`src/rtl/vga_pkg.sv`:
```
// Shared VGA constants and types: visible geometry, position widths, display modes, RGB111 colours.
package vga_pkg;

  localparam int H_ACTIVE = 640;
  localparam int V_ACTIVE = 480;
  localparam int XW       = 10;
  localparam int YW       = 9;

  typedef logic [XW-1:0] pos_x_t;
  typedef logic [YW-1:0] pos_y_t;

  typedef enum logic [1:0] {
    MODE_LINEAR = 2'd0,
    MODE_HMIR   = 2'd1,
    MODE_VMIR   = 2'd2,
    MODE_ROT180 = 2'd3
  } mode_e;

  // RGB111, red in the MSB
  localparam logic [2:0] RED   = 3'b100;
  localparam logic [2:0] GREEN = 3'b010;
  localparam logic [2:0] BLUE  = 3'b001;

endpackage

```
`src/rtl/vga_tile_mapper_if.sv`:
```
// Bundle between the VGA driver / frame buffer side (master) and the tile mapper (slave).
interface vga_tile_mapper_if #(
  parameter int AW = 4,
  parameter int DW = 3
);
  import vga_pkg::*;

  pos_x_t        pos_x;
  pos_y_t        pos_y;
  mode_e         mode;
  logic [AW-1:0] page_base;
  logic [DW-1:0] border_color;
  logic [AW-1:0] mem_addr;
  logic [DW-1:0] mem_data;
  logic [DW-1:0] pixel_out;
  logic          pixel_valid;
  logic          frame_start;

  modport master (
    output pos_x, pos_y, mode, page_base, border_color, mem_data,
    input  mem_addr, pixel_out, pixel_valid, frame_start
  );

  modport slave (
    input  pos_x, pos_y, mode, page_base, border_color, mem_data,
    output mem_addr, pixel_out, pixel_valid, frame_start
  );

endinterface

```
`src/rtl/tile_axis_counter.sv`:
```
// One grid axis: position-in-tile counter plus saturating tile index, exported as index*STRIDE
// so the caller gets either the column (STRIDE=1) or the row base (STRIDE=COLS) without a multiplier.
module tile_axis_counter #(
  parameter int TILE   = 160,
  parameter int N      = 4,
  parameter int STRIDE = 1,
  parameter int BW     = 4
) (
  input  logic          clk,
  input  logic          rst,
  input  logic          clear,
  input  logic          step,
  output logic [BW-1:0] tile_base
);

  localparam int CNTW = (TILE > 1) ? $clog2(TILE) : 1;
  localparam int IW   = (N > 1) ? $clog2(N) : 1;

  logic [CNTW-1:0] cnt_q, cnt_n;
  logic [IW-1:0]   idx_q, idx_n;
  logic [BW-1:0]   base_q, base_n;

  always_comb begin
    // NOTE: every always_comb output gets a default first, so no path can leave a latch behind.
    cnt_n  = cnt_q;
    idx_n  = idx_q;
    base_n = base_q;
    if (clear) begin
      cnt_n  = '0;
      idx_n  = '0;
      base_n = '0;
    end else if (step) begin
      if (cnt_q == CNTW'(TILE - 1)) begin
        cnt_n = '0;
        // the last tile absorbs any overrun instead of wrapping back to tile 0
        if (idx_q != IW'(N - 1)) begin
          idx_n  = idx_q + IW'(1);
          base_n = base_q + BW'(STRIDE);
        end
      end else begin
        cnt_n = cnt_q + CNTW'(1);
      end
    end
  end

  always_ff @(posedge clk) begin
    // NOTE: clocked state uses non-blocking assignments so every register samples pre-edge values.
    if (rst) begin
      cnt_q  <= '0;
      idx_q  <= '0;
      base_q <= '0;
    end else begin
      cnt_q  <= cnt_n;
      idx_q  <= idx_n;
      base_q <= base_n;
    end
  end

  // the registers track the previous position; the caller needs the tile of the current one
  assign tile_base = base_n;

endmodule

```
`src/rtl/vga_tile_mapper.sv`:
```
// Maps the driver's next-pixel position onto a COLS x ROWS tile grid in the frame buffer and
// realigns the returned colour with blanking/border flags before it reaches pixelIn.
module vga_tile_mapper #(
  parameter int H_ACTIVE = vga_pkg::H_ACTIVE,
  parameter int V_ACTIVE = vga_pkg::V_ACTIVE,
  parameter int COLS     = 4,
  parameter int ROWS     = 4,
  parameter int AW       = 4,
  parameter int DW       = 3,
  parameter int READ_LAT = 1
) (
  input logic              clk,
  input logic              rst,
  vga_tile_mapper_if.slave bus
);
  import vga_pkg::*;

  localparam int TILE_W = H_ACTIVE / COLS;
  localparam int TILE_H = V_ACTIVE / ROWS;
  localparam int STAGES = READ_LAT + 1;

  localparam logic [AW-1:0] LAST_COL      = AW'(COLS - 1);
  localparam logic [AW-1:0] LAST_ROW_BASE = AW'((ROWS - 1) * COLS);
  localparam logic [AW-1:0] LAST_IDX      = AW'(COLS * ROWS - 1);

  logic              line_start, frame_first, in_area, show, active;
  logic              line_ok_q;
  mode_e             mode_q, mode_cur;
  logic [AW-1:0]     base_q, base_cur;
  logic [AW-1:0]     col, row_base, idx;
  logic [STAGES-1:0] act_pipe, show_pipe;
  logic [DW-1:0]     pix_n;

  assign line_start  = (bus.pos_x == '0);
  assign frame_first = line_start && (bus.pos_y == '0);
  assign in_area     = (bus.pos_x < XW'(H_ACTIVE)) && (bus.pos_y < YW'(V_ACTIVE));
  // after a mid-frame reset nothing is shown until the next line start resynchronises the columns
  assign show        = line_ok_q || line_start;
  assign active      = in_area && show;

  tile_axis_counter #(
    .TILE(TILE_W), .N(COLS), .STRIDE(1), .BW(AW)
  ) u_h_axis (
    .clk(clk), .rst(rst), .clear(line_start), .step(active), .tile_base(col)
  );

  tile_axis_counter #(
    .TILE(TILE_H), .N(ROWS), .STRIDE(COLS), .BW(AW)
  ) u_v_axis (
    .clk(clk), .rst(rst), .clear(frame_first), .step(line_start), .tile_base(row_base)
  );

  // the frame's new mode and page already apply to its first pixel
  always_comb begin
    mode_cur = mode_q;
    base_cur = base_q;
    if (frame_first) begin
      mode_cur = bus.mode;
      base_cur = bus.page_base;
    end
  end

  always_comb begin
    idx = row_base + col;
    case (mode_cur)
      MODE_HMIR:   idx = row_base + (LAST_COL - col);
      MODE_VMIR:   idx = (LAST_ROW_BASE - row_base) + col;
      MODE_ROT180: idx = LAST_IDX - (row_base + col);
      default:     idx = row_base + col;
    endcase
  end

  always_comb begin
    pix_n = '0;
    if (act_pipe[STAGES-1]) begin
      pix_n = bus.mem_data;
    end else if (show_pipe[STAGES-1]) begin
      pix_n = bus.border_color;
    end
  end

  always_ff @(posedge clk) begin
    if (rst) begin
      bus.mem_addr    <= '0;
      bus.pixel_out   <= '0;
      bus.pixel_valid <= 1'b0;
      bus.frame_start <= 1'b0;
      mode_q          <= MODE_LINEAR;
      base_q          <= '0;
      line_ok_q       <= 1'b0;
      act_pipe        <= '0;
      show_pipe       <= '0;
    end else begin
      bus.frame_start <= frame_first;
      if (frame_first) begin
        mode_q <= bus.mode;
        base_q <= bus.page_base;
      end
      if (line_start) begin
        line_ok_q <= 1'b1;
      end
      // page wrap-around is intentional: base + idx simply rolls over AW bits
      if (active) begin
        bus.mem_addr <= base_cur + idx;
      end
      act_pipe        <= {act_pipe[STAGES-2:0], active};
      show_pipe       <= {show_pipe[STAGES-2:0], show};
      bus.pixel_out   <= pix_n;
      bus.pixel_valid <= act_pipe[STAGES-1];
    end
  end

endmodule

```
`src/flat_wrapper.sv`:
```
// flat-port wrapper written by rule: the top's interface ports become plain ports
module vga_tile_mapper_flat import vga_pkg::*;
#(
  parameter int H_ACTIVE = vga_pkg::H_ACTIVE,
  parameter int V_ACTIVE = vga_pkg::V_ACTIVE,
  parameter int COLS     = 4,
  parameter int ROWS     = 4,
  parameter int AW       = 4,
  parameter int DW       = 3,
  parameter int READ_LAT = 1
)
  (clk, rst, bus_pos_x, bus_pos_y, bus_mode, bus_page_base, bus_border_color, bus_mem_data, bus_mem_addr, bus_pixel_out, bus_pixel_valid, bus_frame_start);
  vga_tile_mapper_if #(.AW(AW), .DW(DW)) bus_i ();
  input logic clk;
  input logic rst;
  input wire logic [$bits(bus_i.pos_x)-1:0] bus_pos_x;
  input wire logic [$bits(bus_i.pos_y)-1:0] bus_pos_y;
  input wire logic [$bits(bus_i.mode)-1:0] bus_mode;
  input wire logic [$bits(bus_i.page_base)-1:0] bus_page_base;
  input wire logic [$bits(bus_i.border_color)-1:0] bus_border_color;
  input wire logic [$bits(bus_i.mem_data)-1:0] bus_mem_data;
  output wire logic [$bits(bus_i.mem_addr)-1:0] bus_mem_addr;
  output wire logic [$bits(bus_i.pixel_out)-1:0] bus_pixel_out;
  output wire logic [$bits(bus_i.pixel_valid)-1:0] bus_pixel_valid;
  output wire logic [$bits(bus_i.frame_start)-1:0] bus_frame_start;
  assign bus_i.pos_x = bus_pos_x;
  assign bus_i.pos_y = bus_pos_y;
  assign bus_i.mode = bus_mode;
  assign bus_i.page_base = bus_page_base;
  assign bus_i.border_color = bus_border_color;
  assign bus_i.mem_data = bus_mem_data;
  assign bus_mem_addr = bus_i.mem_addr;
  assign bus_pixel_out = bus_i.pixel_out;
  assign bus_pixel_valid = bus_i.pixel_valid;
  assign bus_frame_start = bus_i.frame_start;
  vga_tile_mapper #(.H_ACTIVE(H_ACTIVE), .V_ACTIVE(V_ACTIVE), .COLS(COLS), .ROWS(ROWS), .AW(AW), .DW(DW), .READ_LAT(READ_LAT)) u_core (.clk(clk), .rst(rst), .bus(bus_i));
endmodule
```
`config.mk`:
```
export PLATFORM = ihp-sg13g2
export DESIGN_NAME = vga_tile_mapper_flat
export DESIGN_NICKNAME = d
export VERILOG_FILES = /design/src/rtl/vga_pkg.sv /design/src/rtl/vga_tile_mapper_if.sv /design/src/rtl/tile_axis_counter.sv /design/src/rtl/vga_tile_mapper.sv /design/src/flat_wrapper.sv
export SDC_FILE = /design/constraint.sdc
export NUM_CORES = 1
export LEC_CHECK = 0
export BUFFER_PORTS_ARGS = -buffer_cell sg13g2_buf_2
export CAP_MARGIN = 20
export CORE_ASPECT_RATIO = 1.75
export CORE_MARGIN = 24
export CORE_UTILIZATION = 53
export CTS_BUF_LIST = sg13g2_buf_8 sg13g2_buf_16
export DETAILED_ROUTE_END_ITERATION = 7
export GPL_TIMING_DRIVEN = 1
export MAX_ROUTING_LAYER = Metal4
export PLACE_DENSITY_LB_ADDON = 0.3
export RECOVER_POWER = 25
export SLEW_MARGIN = 5
export SYNTH_ARGS = -nofsm -noshare
export SYNTH_HDL_FRONTEND = slang
export SYNTH_HIERARCHICAL = 1
export SYNTH_SLANG_ARGS = --single-unit
export TNS_END_PERCENT = 30
```
`constraint.sdc`:
```
create_clock -name clk -period 3.05 [get_ports clk]
set_clock_uncertainty 0.1 [all_clocks]
set_input_delay 0.1525 -clock clk [delete_from_list [all_inputs] [get_ports clk]]
set_output_delay 0.1525 -clock clk [all_outputs]
set_load 0.05 [all_outputs]
```
==> results of run 1 <==
==> cell families after synthesis <==
group	Yosys count	synth area share, %
buffers and inverters	31	4.217
other	3	0.3923
DFF	47	41.49
and+or+nand+nor	178	30.37
AOI/OAI and AO/OA	62	11.01
xor gates and xnor gates	26	6.800
muxes	12	5.721
==> final timing paths <==
path / to / slack, ps / cells after the start
min: u_core/bus.pixel_out[2] / 70 / 3
max: u_core/bus.mem_addr[3] / 200 / 21
max reg2reg: u_core/bus.mem_addr[3] / 400 / 18
min reg2reg: u_core/act_pipe[1] / 160 / 1
==> cell usage in the layout (no fill, tap or decap), types with 2 or more instances in the layout <==
cell type	n
nand3_1	14
nand4_1	11
nor4_1	5
inv_1	16
and4_1	4
nor3_1	7
or3_1	3
or2_1	5
xor2_1	8
a21oi_1	26
nand3b_1	7
xnor2_1	18
tiehi	47
buf_2	36
nand2b_1	4
a221oi_1	4
mux2_1	7
dfrbpq_1	47
or4_1	2
and3_1	6
nand2_1	29
and2_1	17
mux4_1	5
buf_1	32
buf_8	9
nor2_1	43
nor4_2	5
nor2b_1	11
a22oi_1	9
o21ai_1	19
a21o_1	3
==> routing by layer <==
metal / vias to the layer above / wire [um] / GRT usage, %
Metal1: 1467 / - / -
Metal3: 101 / 3776 / 7.815
Metal5: - / 0 / -
Metal2: 1250 / 6120 / 19.20
Metal4: 0 / 608 / 0.08120
==> repair_timing <==
item,in CTS,in global routing
endpoints found under the setup margin,0,2
gates resized for setup,0,2
setup buffers,0,5
==> report_power, final <==
group          switching, W  internal [W]
sequential     0.0000000603      0.000834
combinational     0.0000239     0.0000144
clock              0.000153      0.000218
total              0.000177       0.00107
==> cell type report <==
cell class | count | area [um2] | area share [%]
Clock buffer | 9 | 212.3 | 3.246
Clock inverter | 1 | 5.443 | 0.08324
Inverter | 18 | 117.9 | 1.804
Multi-Input combinational cell | 278 | 3001 | 45.89
Sequential cell | 47 | 2302 | 35.21
Tie cell | 47 | 341.1 | 5.216
Timing Repair Buffer | 68 | 558.8 | 8.546
==> stage by stage <==
stage | setup TNS [ps] | hold slack [ps] | cell area [um2] | setup slack, ps | power [W]
floorplan | 0 | 105.2 | 5877 | 3.503 | 0.0008587
global placement | 0 | 150.9 | 6291 | 136.4 | 0.0008786
detailed placement | -19.28 | 155.2 | 6291 | -19.28 | 0.0008794
CTS | 0 | 29.51 | 6508 | 163.3 | 0.001252
global route | -18.13 | 68.15 | 6539 | -16.46 | 0.001278
finish | 0 | 69.38 | 6539 | 203.0 | 0.001244
==> sequential cells by signal, summed over array words and instances, names as in the netlist, 3 cells and up <==
signal,cells
u_core/bus.pixel_out,3
u_core/bus.mem_addr,4
u_core/u_h_axis/cnt_q,8
u_core/u_v_axis/cnt_q,7
u_core/u_v_axis/base_q,4
u_core/u_h_axis/base_q,4
u_core/base_q,4
==> critical path, cell delays in order <==
cell	delay [ps]
buf_2	60
nor4_2	150
nand4_1	160
nand2b_1	90
nand3_1	120
inv_2	90
nand4_1	100
buf_2	110
nor4_2	180
nand3b_1	180
a21oi_2	180
a21o_1	150
a22oi_1	110
buf_1	120
nand3_1	50
mux2_1	100
nand4_1	130
a221oi_1	230
xnor2_1	150
and3_1	160
nor3_2	40
==> reports/results.md, run 1 <==
* 15.46 um2 — mean instance size in the synthesized netlist
* 54.29% — initial core utilization
* 468 — post-route non-filler standard cell count
* 35 — placement row count
* 2592 — vias in the first global route
* 2818 — vias
* 9 — largest net degree at the start of global routing
* flop — nature of the critical path endpoint
* dfrbpq_1 — dominant cell by count in the synthesized netlist
* 41.49% — proportion of synthesized chip area in sequential cells
* 93.34% — crit share post-route
* 41 — number of buffers added on ports
* 2847 ps — min Tclk post-route
* 42 — I/O pin count
* bus_border_color[2] — launch instance of the worst min-delay path
* 0 — GRT Residual Overflow
* 22990 um2 — Die ar.
* finished, final reports clean — status
* input pin to flop — kind of critical path
* 0 — antenna violations before repair
* 453 — total placed cells including tap cells
* 9 — total clock buffers created by CTS
* 8.471 mm — HPWL after detailed placement
* 47 — FF+latch count, synth
* 8.920% — global router's overall resource usage
* 47 — number of sinks driven by the clock tree
* 215 — iteration-0 DRC count of the detailed router
* 0 — post-route antenna net violation count
* 30 ps — clock input transition at the sequential cells of the worst setup and hold paths
* 6.021 — via count normalized by instance count
* input pin — Startpoint Class
* 359 — cells after synthesis
* 37 — number of distinct standard cells referenced by the synthesized netlist
* 2 — deepest clock path buffer count
* dfrbpq_1 — Main synth FF type
* 2800 ps — Worst Path Arrival
* 292.6 ps — measured slew at the worst slew-check pin
* 12.61% — fraction of final layout cells sized beyond drive strength 1
* 6 — warning count from the yosys run
* 0 — residual DRC count
* 41.49% — area share of the largest cell type after synthesis
* 0 — max-fanout violation count
* 183.4 um — Die H
* input pin to flop — worst min path class
* 63.96% — fin util
* 10220 um2 — area of the core
* 190.3 nW/um2 — PD cells
* 125.4 um — die extent in x
* 47 x dfrbpq_1, 44 x nor2_1, 29 x nand2_1 — leading cell types by count after synthesis
* 5550 um2 — Synth Cell Area
* 0 — max-capacitance violation count
* 6 — largest fanout of any net on the critical path
* 0 — tapcell count
* 502 — Total Nets Final
* 351.2 MHz — maximum clock rate
* 534 — number of filler instances in the final layout
* 170 ps — clock insertion delay at the later pin of the skew report
* 16.64 mm — wire length of the first global-routing pass
* 3000 ps — Crit path required time
* bus_pos_x[3] — worst setup path startpoint
* 0 — Hold Violations, Final
* 3 — deepest level of the CTS H-tree
* 88.33% — worst-case headroom to the max-slew limit
* dfrbpq_1 — most area-hungry cell type in the Yosys netlist
* 0 — Post-CTS Hold Buffers
* 259.6 nW — static leakage
* 0 — max-slew violation count
* 22.45 um — DR WL/cell
* done — TritonCTS clock tree
* 10.51 mm — total routed wirelength
* 0.7102 — last weighted congestion value of the routability-driven placer
* 0 — final number of setup-violating endpoints
* 17.82% — Area Overhead vs Synth
* dfrbpq_1 41%, nor2_1 5.8%, xnor2_1 4.7%, a21oi_1 4.4%, nand2_1 3.8% — most area-consuming cells after synthesis
* buf_8 — Clk Tree Root Cell
* u_core/line_ok_q — Reg2Reg Launch Point
* 2.062 mV — Max IR drop VDD
* 0 — antenna diode count
* 4 — number of iterations in the first detailed-routing pass
Power figures use the tool's default switching activity.
==> run 2: changes to the inputs <==
==> constraint.sdc (replaced) <==
create_clock -name clk -period 3.05 [get_ports clk]
set_clock_uncertainty 0.1 [all_clocks]
set_input_delay 0.61 -clock clk [delete_from_list [all_inputs] [get_ports clk]]
set_output_delay 0.61 -clock clk [all_outputs]
set_load 0.05 [all_outputs]
==> reports/results.md, run 2 (synthesized netlist as in run 1, its figures left out) <==
* 2999 um2 — Multi-input gate area, was 3001 um2
* 6.026 — via count normalized by instance count, was 6.021
* setup timing — violated checks
* done — TritonCTS clock tree, unchanged
* 0 — tapcell count, unchanged
* 42 — I/O pin count, unchanged
* 3220 ps — Worst Path Arrival, was 2800 ps
* buf_8 — Clk Tree Root Cell, unchanged
* u_core/line_ok_q — Reg2Reg Launch Point, unchanged
* 107.3% — crit share post-route, was 93.34%
* 22.00 um — DR WL/cell, was 22.45 um
* 2651 — vias in the first global route, was 2592
* 21.87% — Area Overhead vs Synth, was 17.82%
* u_core/u_h_axis/cnt_q (8), u_core/u_v_axis/cnt_q (7) — biggest registers after layout, unchanged
* 3 — final number of setup-violating endpoints, was 0
* 12.42% — fraction of final layout cells sized beyond drive strength 1, was 12.61%
* 9.134% — global router's overall resource usage, was 8.920%
* 3 — deepest level of the CTS H-tree, unchanged
* flop — nature of the critical path endpoint, unchanged
* 88.50% — worst-case headroom to the max-slew limit, was 88.33%
* buf_1 — commonest non-fill, non-tap cell in the layout
* 54.29% — initial core utilization, unchanged
* 180 ps — clock insertion delay at the later pin of the skew report, was 170 ps
* 35 — placement row count, unchanged
* complete, but fails checks — status, was finished, final reports clean
* 288.3 ps — measured slew at the worst slew-check pin, was 292.6 ps
* 183.4 um — Die H, unchanged
* 0 — Hold Violations, Final, unchanged
* 22990 um2 — Die ar., unchanged
* 242.4 nW — static leakage, was 259.6 nW
* 9 — largest net degree at the start of global routing, unchanged
* 2.262 mV — Max IR drop VDD, was 2.062 mV
* 0 — max-fanout violation count, unchanged
* bus_pos_x[3] — worst setup path startpoint, unchanged
* 2959 — vias, was 2818
* 3000 ps — Crit path required time, about the same
* 0 — max-capacitance violation count, unchanged
* 30 ps — clock input transition at the sequential cells of the worst setup and hold paths, about the same
* 305.6 MHz — maximum clock rate, was 351.2 MHz
* 0 — post-route antenna net violation count, unchanged
* 8 — Largest register FFs, unchanged
* 125.4 um — die extent in x, unchanged
* 0 — antenna diode count, unchanged
* 2 — deepest clock path buffer count, unchanged
* 0 — GRT Residual Overflow, unchanged
* yes — unrepaired setup endpoints after global routing
* 16.88 mm — wire length of the first global-routing pass, was 16.64 mm
* input pin — Startpoint Class, unchanged
* 10.80 mm — total routed wirelength, was 10.51 mm
* 550 — number of filler instances in the final layout, was 534
* 4 — largest fanout of any net on the critical path, was 6
* -337.2 ps — total negative slack for setup checks, was 0 ps
* 8.434 mm — HPWL after detailed placement, was 8.471 mm
* 53 x buf_1, 47 x dfrbpq_1, 47 x tiehi — most used cells in the layout excluding fill and tap cells, was 47 x dfrbpq_1, 47 x tiehi, 43 x nor2_1
* 0 — residual DRC count, unchanged
* 41 — number of buffers added on ports, unchanged
* 525 — Total Nets Final, was 502
* input pin to flop — kind of critical path, unchanged
* 309 — iteration-0 DRC count of the detailed router, was 215
* 2302 um2 — sequential cell area, unchanged
* 3272 ps — min Tclk post-route, was 2847 ps
* u_core/show_pipe[0] — launch instance of the worst min-delay path, was bus_border_color[2]
* 184.7 nW/um2 — PD cells, was 190.3 nW/um2
* 47 — number of sinks driven by the clock tree, unchanged
* -222.3 ps — smallest setup slack after layout, was 203.0 ps
* 0.001249 W — total power consumption of the routed design, was 0.001244 W
* 0.6912 — last weighted congestion value of the routability-driven placer, was 0.7102
* 0 — max-slew violation count, unchanged
* 10220 um2 — area of the core, unchanged
* 4 — number of iterations in the first detailed-routing pass, unchanged
* 0 — antenna violations before repair, unchanged
* u_core/u_h_axis/cnt_q — register bank with the most flops, unchanged
* flop to flop — worst min path class, was input pin to flop
* 9 — total clock buffers created by CTS, unchanged
==> run 2: metal layers <==
layer | routed length (um) | track usage (%) | share of wire [%] | vias to the layer above
Metal1 | - | - | - | 1516
Metal5 | 0 | - | 0 | -
Metal2 | 6163 | 19.45 | 57 | 1344
Metal3 | 3923 | 8.001 | 36 | 99
Metal4 | 715 | 0.3045 | 6.6 | 0
==> run 2: layout make-up <==
cell class	count	share of cell area, %
tie cells	47	5.043
multi-input cells	278	44.34
repair buffers	91	11.61
inverters	18	1.744
clock inverters	1	0.08047
flip-flops and latches	47	34.04
clock buffers	9	3.138
==> run 2: path summary, 6_finish.rpt <==
| path | endpoint | slack (ps) | cells after the start |
|---|---|---|---|
| max | u_core/bus.mem_addr[3] | -220 | 21 |
| min | u_core/show_pipe[1] | 160 | 1 |
| max reg2reg | u_core/bus.mem_addr[3] | 430 | 18 |
| min reg2reg | u_core/show_pipe[1] | 160 | 1 |
==> run 2: what timing repair did <==
item	4_1_cts	5_1_grt
hold buffers	0	0
setup buffers	4	1
setup endpoints to repair	3	3
pin swaps	8	2
resized for setup	3	1
cloned	0	0
==> run 2: worst max-delay path, stage by stage <==
cell      delay [ps]
buf_16            60
nor4_2           150
nand4_1          160
nand2b_1          90
nand3_1          120
inv_2             50
nand4_1          170
nor4_2           180
nand3b_1         160
a21oi_2          130
buf_2            110
a21o_1           100
a22oi_1          130
buf_1            110
nor4_1           200
a221oi_1         120
nor3_1           140
a221oi_1          70
xnor2_1          140
and3_1           120
nor3_2            70
==> run 2: where the power goes <==
part,internal [W],switching [W]
clock,0.000218,0.000156
combinational,0.0000179,0.0000235
sequential,0.000834,0.0000000697
total,0.00107,0.000179
==> run 2: stage by stage <==
step                      hold slack [ps]  worst slack (ps)  instance area, um2  util [%]  instances
after floorplan                     146.4            -410.4                5879         -        403
after global placement              152.3            -181.5                6470     63.28        476
after detailed placement            154.3            -359.2                6470     63.28        476
after CTS                           165.5            -51.53                6770     66.21        490
after global routing                168.4            -371.2                6764     66.16        491
final                               161.2            -222.3                6764     66.16        491
==> run 3: changes to the inputs <==
Settings changed: CORE_ASPECT_RATIO 1.75 to 2, CORE_MARGIN 24 to not set.
==> reports/results.md, run 3 (synthesized netlist as in run 1, its figures left out) <==
* complete, but fails checks — status, unchanged
* setup timing — violated checks, unchanged
* input pin — Startpoint Class, unchanged
* 1.175 mm — sum of Metal4 wire segment lengths after detailed routing, was 715 um
* done — TritonCTS clock tree, unchanged
* 3010 ps — Crit path required time, was 3000 ps
* 170 ps — clock insertion delay at the later pin of the skew report, was 180 ps
* 13.23% — fraction of final layout cells sized beyond drive strength 1, was 12.42%
* 563 — Total Nets Final, was 525
* 10070 um2 — area of the core, was 10220 um2
* -230.9 ps — smallest setup slack after layout, was -222.3 ps
* 177.1 nW/um2 — PD cells, was 184.7 nW/um2
* yes — unrepaired setup endpoints after global routing, unchanged
* 107.4 um — die extent in x, was 125.4 um
* 0 — max-slew violation count, unchanged
* u_core/line_ok_q — Reg2Reg Launch Point, unchanged
* bus_pos_x[3] — worst setup path startpoint, unchanged
* 12.25% — global router's overall resource usage, was 9.134%
* 0 — residual DRC count, unchanged
* 67.1% — Flop pwr share, was 66.8%
* 55.12% — initial core utilization, was 54.29%
* 304.1 ps — measured slew at the worst slew-check pin, was 288.3 ps
* 8.950 mm — HPWL after detailed placement, was 8.434 mm
* u_core/u_h_axis/cnt_q (8), u_core/u_v_axis/cnt_q (7) — biggest registers after layout, unchanged
* 0 — Hold Violations, Final, unchanged
* flop to flop — worst min path class, unchanged
* 47 — number of sinks driven by the clock tree, unchanged
* 0 — antenna violations before repair, unchanged
* 304.8 MHz — maximum clock rate, was 305.6 MHz
* 30 ps — clock input transition at the sequential cells of the worst setup and hold paths, about the same
* 5 — final number of setup-violating endpoints, was 3
* buf_1 — commonest non-fill, non-tap cell in the layout, unchanged
* 0 — max-fanout violation count, unchanged
* 22.20 um — DR WL/cell, was 22.00 um
* 2 — deepest clock path buffer count, unchanged
* 265 — iteration-0 DRC count of the detailed router, was 309
* 107.6% — crit share post-route, was 107.3%
* 3160 — vias, was 2959
* 0.0001767 W — switching pwr, was 0.0001791 W
* 0 — tapcell count, unchanged
* 3.241 mV — Max IR drop VDD, was 2.262 mV
* 5.974 — via count normalized by instance count, was 6.026
* 3 — deepest level of the CTS H-tree, unchanged
* 0 — GRT Residual Overflow, unchanged
* 8 — Largest register FFs, unchanged
* 9 — largest net degree at the start of global routing, unchanged
* 6.949 mm — post-route Metal2 wirelength, was 6.163 mm
* 0 — antenna diode count, unchanged
* 88 x buf_1, 47 x dfrbpq_1, 47 x tiehi — most used cells in the layout excluding fill and tap cells, was 53 x buf_1, 47 x dfrbpq_1, 47 x tiehi
* 179.7 um — Die H, was 183.4 um
* 5 — number of iterations in the first detailed-routing pass, was 4
* 0 — max-capacitance violation count, unchanged
* 3.617 mm — Detail Route Metal3 WL, was 3.923 mm
* 3.2% — fraction of power consumed by combinational cells, was 3.3%
* input pin to flop — kind of critical path, unchanged
* 222.1 nW — static leakage, was 242.4 nW
* 2919 — vias in the first global route, was 2651
* flop — nature of the critical path endpoint, unchanged
* 69.78% — fin util, was 66.16%
* 5 — largest fanout of any net on the critical path, was 4
* 29.7% — Clock power frac, was 29.9%
* 9 — total clock buffers created by CTS, unchanged
* 11.74 mm — total routed wirelength, was 10.80 mm
* 19290 um2 — Die ar., was 22990 um2
* -344.6 ps — Post-Place Worst Slack, was -359.2 ps
* 18.68 mm — wire length of the first global-routing pass, was 16.88 mm
* 0.001067 W — Power Internal, was 0.001070 W
* 0.5629 — last weighted congestion value of the routability-driven placer, was 0.6912
* 42 — I/O pin count, unchanged
* u_core/show_pipe[0] — launch instance of the worst min-delay path, unchanged
* 41 — number of buffers added on ports, unchanged
* 0 — post-route antenna net violation count, unchanged
* u_core/u_h_axis/cnt_q — register bank with the most flops, unchanged
* 3281 ps — min Tclk post-route, was 3272 ps
* 26.61% — Area Overhead vs Synth, was 21.87%
* 14.20% — sw frac, was 14.34%
* 3240 ps — Worst Path Arrival, was 3220 ps
* 37 — placement row count, was 35
* buf_8 — Clk Tree Root Cell, unchanged
* 87.87% — worst-case headroom to the max-slew limit, was 88.50%
[run 3: through the flow]
| stage | power [W] | cells | hold slack, ps | instance area (um2) | setup TNS, ps |
|---|---|---|---|---|---|
| after floorplan | 0.0008587 | 403 | 146.4 | 5879 | -917.1 |
| after global placement | 0.0008793 | 481 | 153.1 | 6499 | -305.5 |
| after detailed placement | 0.0008803 | 481 | 163.7 | 6499 | -836.2 |
| after CTS | 0.001250 | 525 | 174.9 | 7000 | -75.71 |
| after global routing | 0.001279 | 529 | 178.9 | 7027 | -1785 |
| final | 0.001244 | 529 | 170.1 | 7027 | -794.2 |
[run 3: final cells by class]
class / count / area [um2]
Timing Repair Buffer: 129 / 1022
Sequential cell: 47 / 2302
Inverter: 18 / 117.9
Clock buffer: 9 / 212.3
Clock inverter: 1 / 5.443
Multi-Input combinational cell: 278 / 3026
Fill cell: 510 / 3043
Tie cell: 47 / 341.1
[run 3: final timing paths]
kind         slack, ps                     end  cells after the start
min                170     u_core/show_pipe[1]                      1
min reg2reg        170     u_core/show_pipe[1]                      1
max               -230  u_core/bus.mem_addr[3]                     22
max reg2reg        430  u_core/bus.mem_addr[3]                     19
[run 3: power groups by stage]
stage / sequential, W / clock (W) / combinational [W]
floorplan: 0.000842 / 0 / 0.0000165
global placement: 0.000842 / 0 / 0.0000371
detailed placement: 0.000842 / 0 / 0.0000381
CTS: 0.000834 / 0.000378 / 0.0000384
global route: 0.000834 / 0.000400 / 0.0000450
finish: 0.000834 / 0.000370 / 0.0000402
[run 3: per-layer routing]
layer / GRT usage, % / share of wire (%) / up-vias
Metal3: 9.382 / 31 / 190
Metal4: 0.7841 / 10 / 0
Metal2: 27.35 / 59 / 1372
Metal1: - / - / 1598
Metal5: - / 0 / -
[run 3: critical path, stage by stage]
cell	delay [ps]
buf_2	60
nor4_2	140
nand4_1	170
nand2b_1	100
nand3_1	130
buf_1	110
inv_2	30
nand4_1	110
buf_2	120
nor4_2	100
nand3b_1	160
a21oi_2	170
buf_1	110
nor2b_2	40
o21ai_1	170
and2_2	180
mux4_1	140
a22oi_1	130
nand3_1	140
a21oi_2	120
and3_1	150
nor3_2	40
[run 3: timing repair]
item                       CTS  global route
pin swaps                   20            11
setup buffers               36             4
resized for setup            7             3
hold buffers                 0             0
setup endpoints to repair    3             5
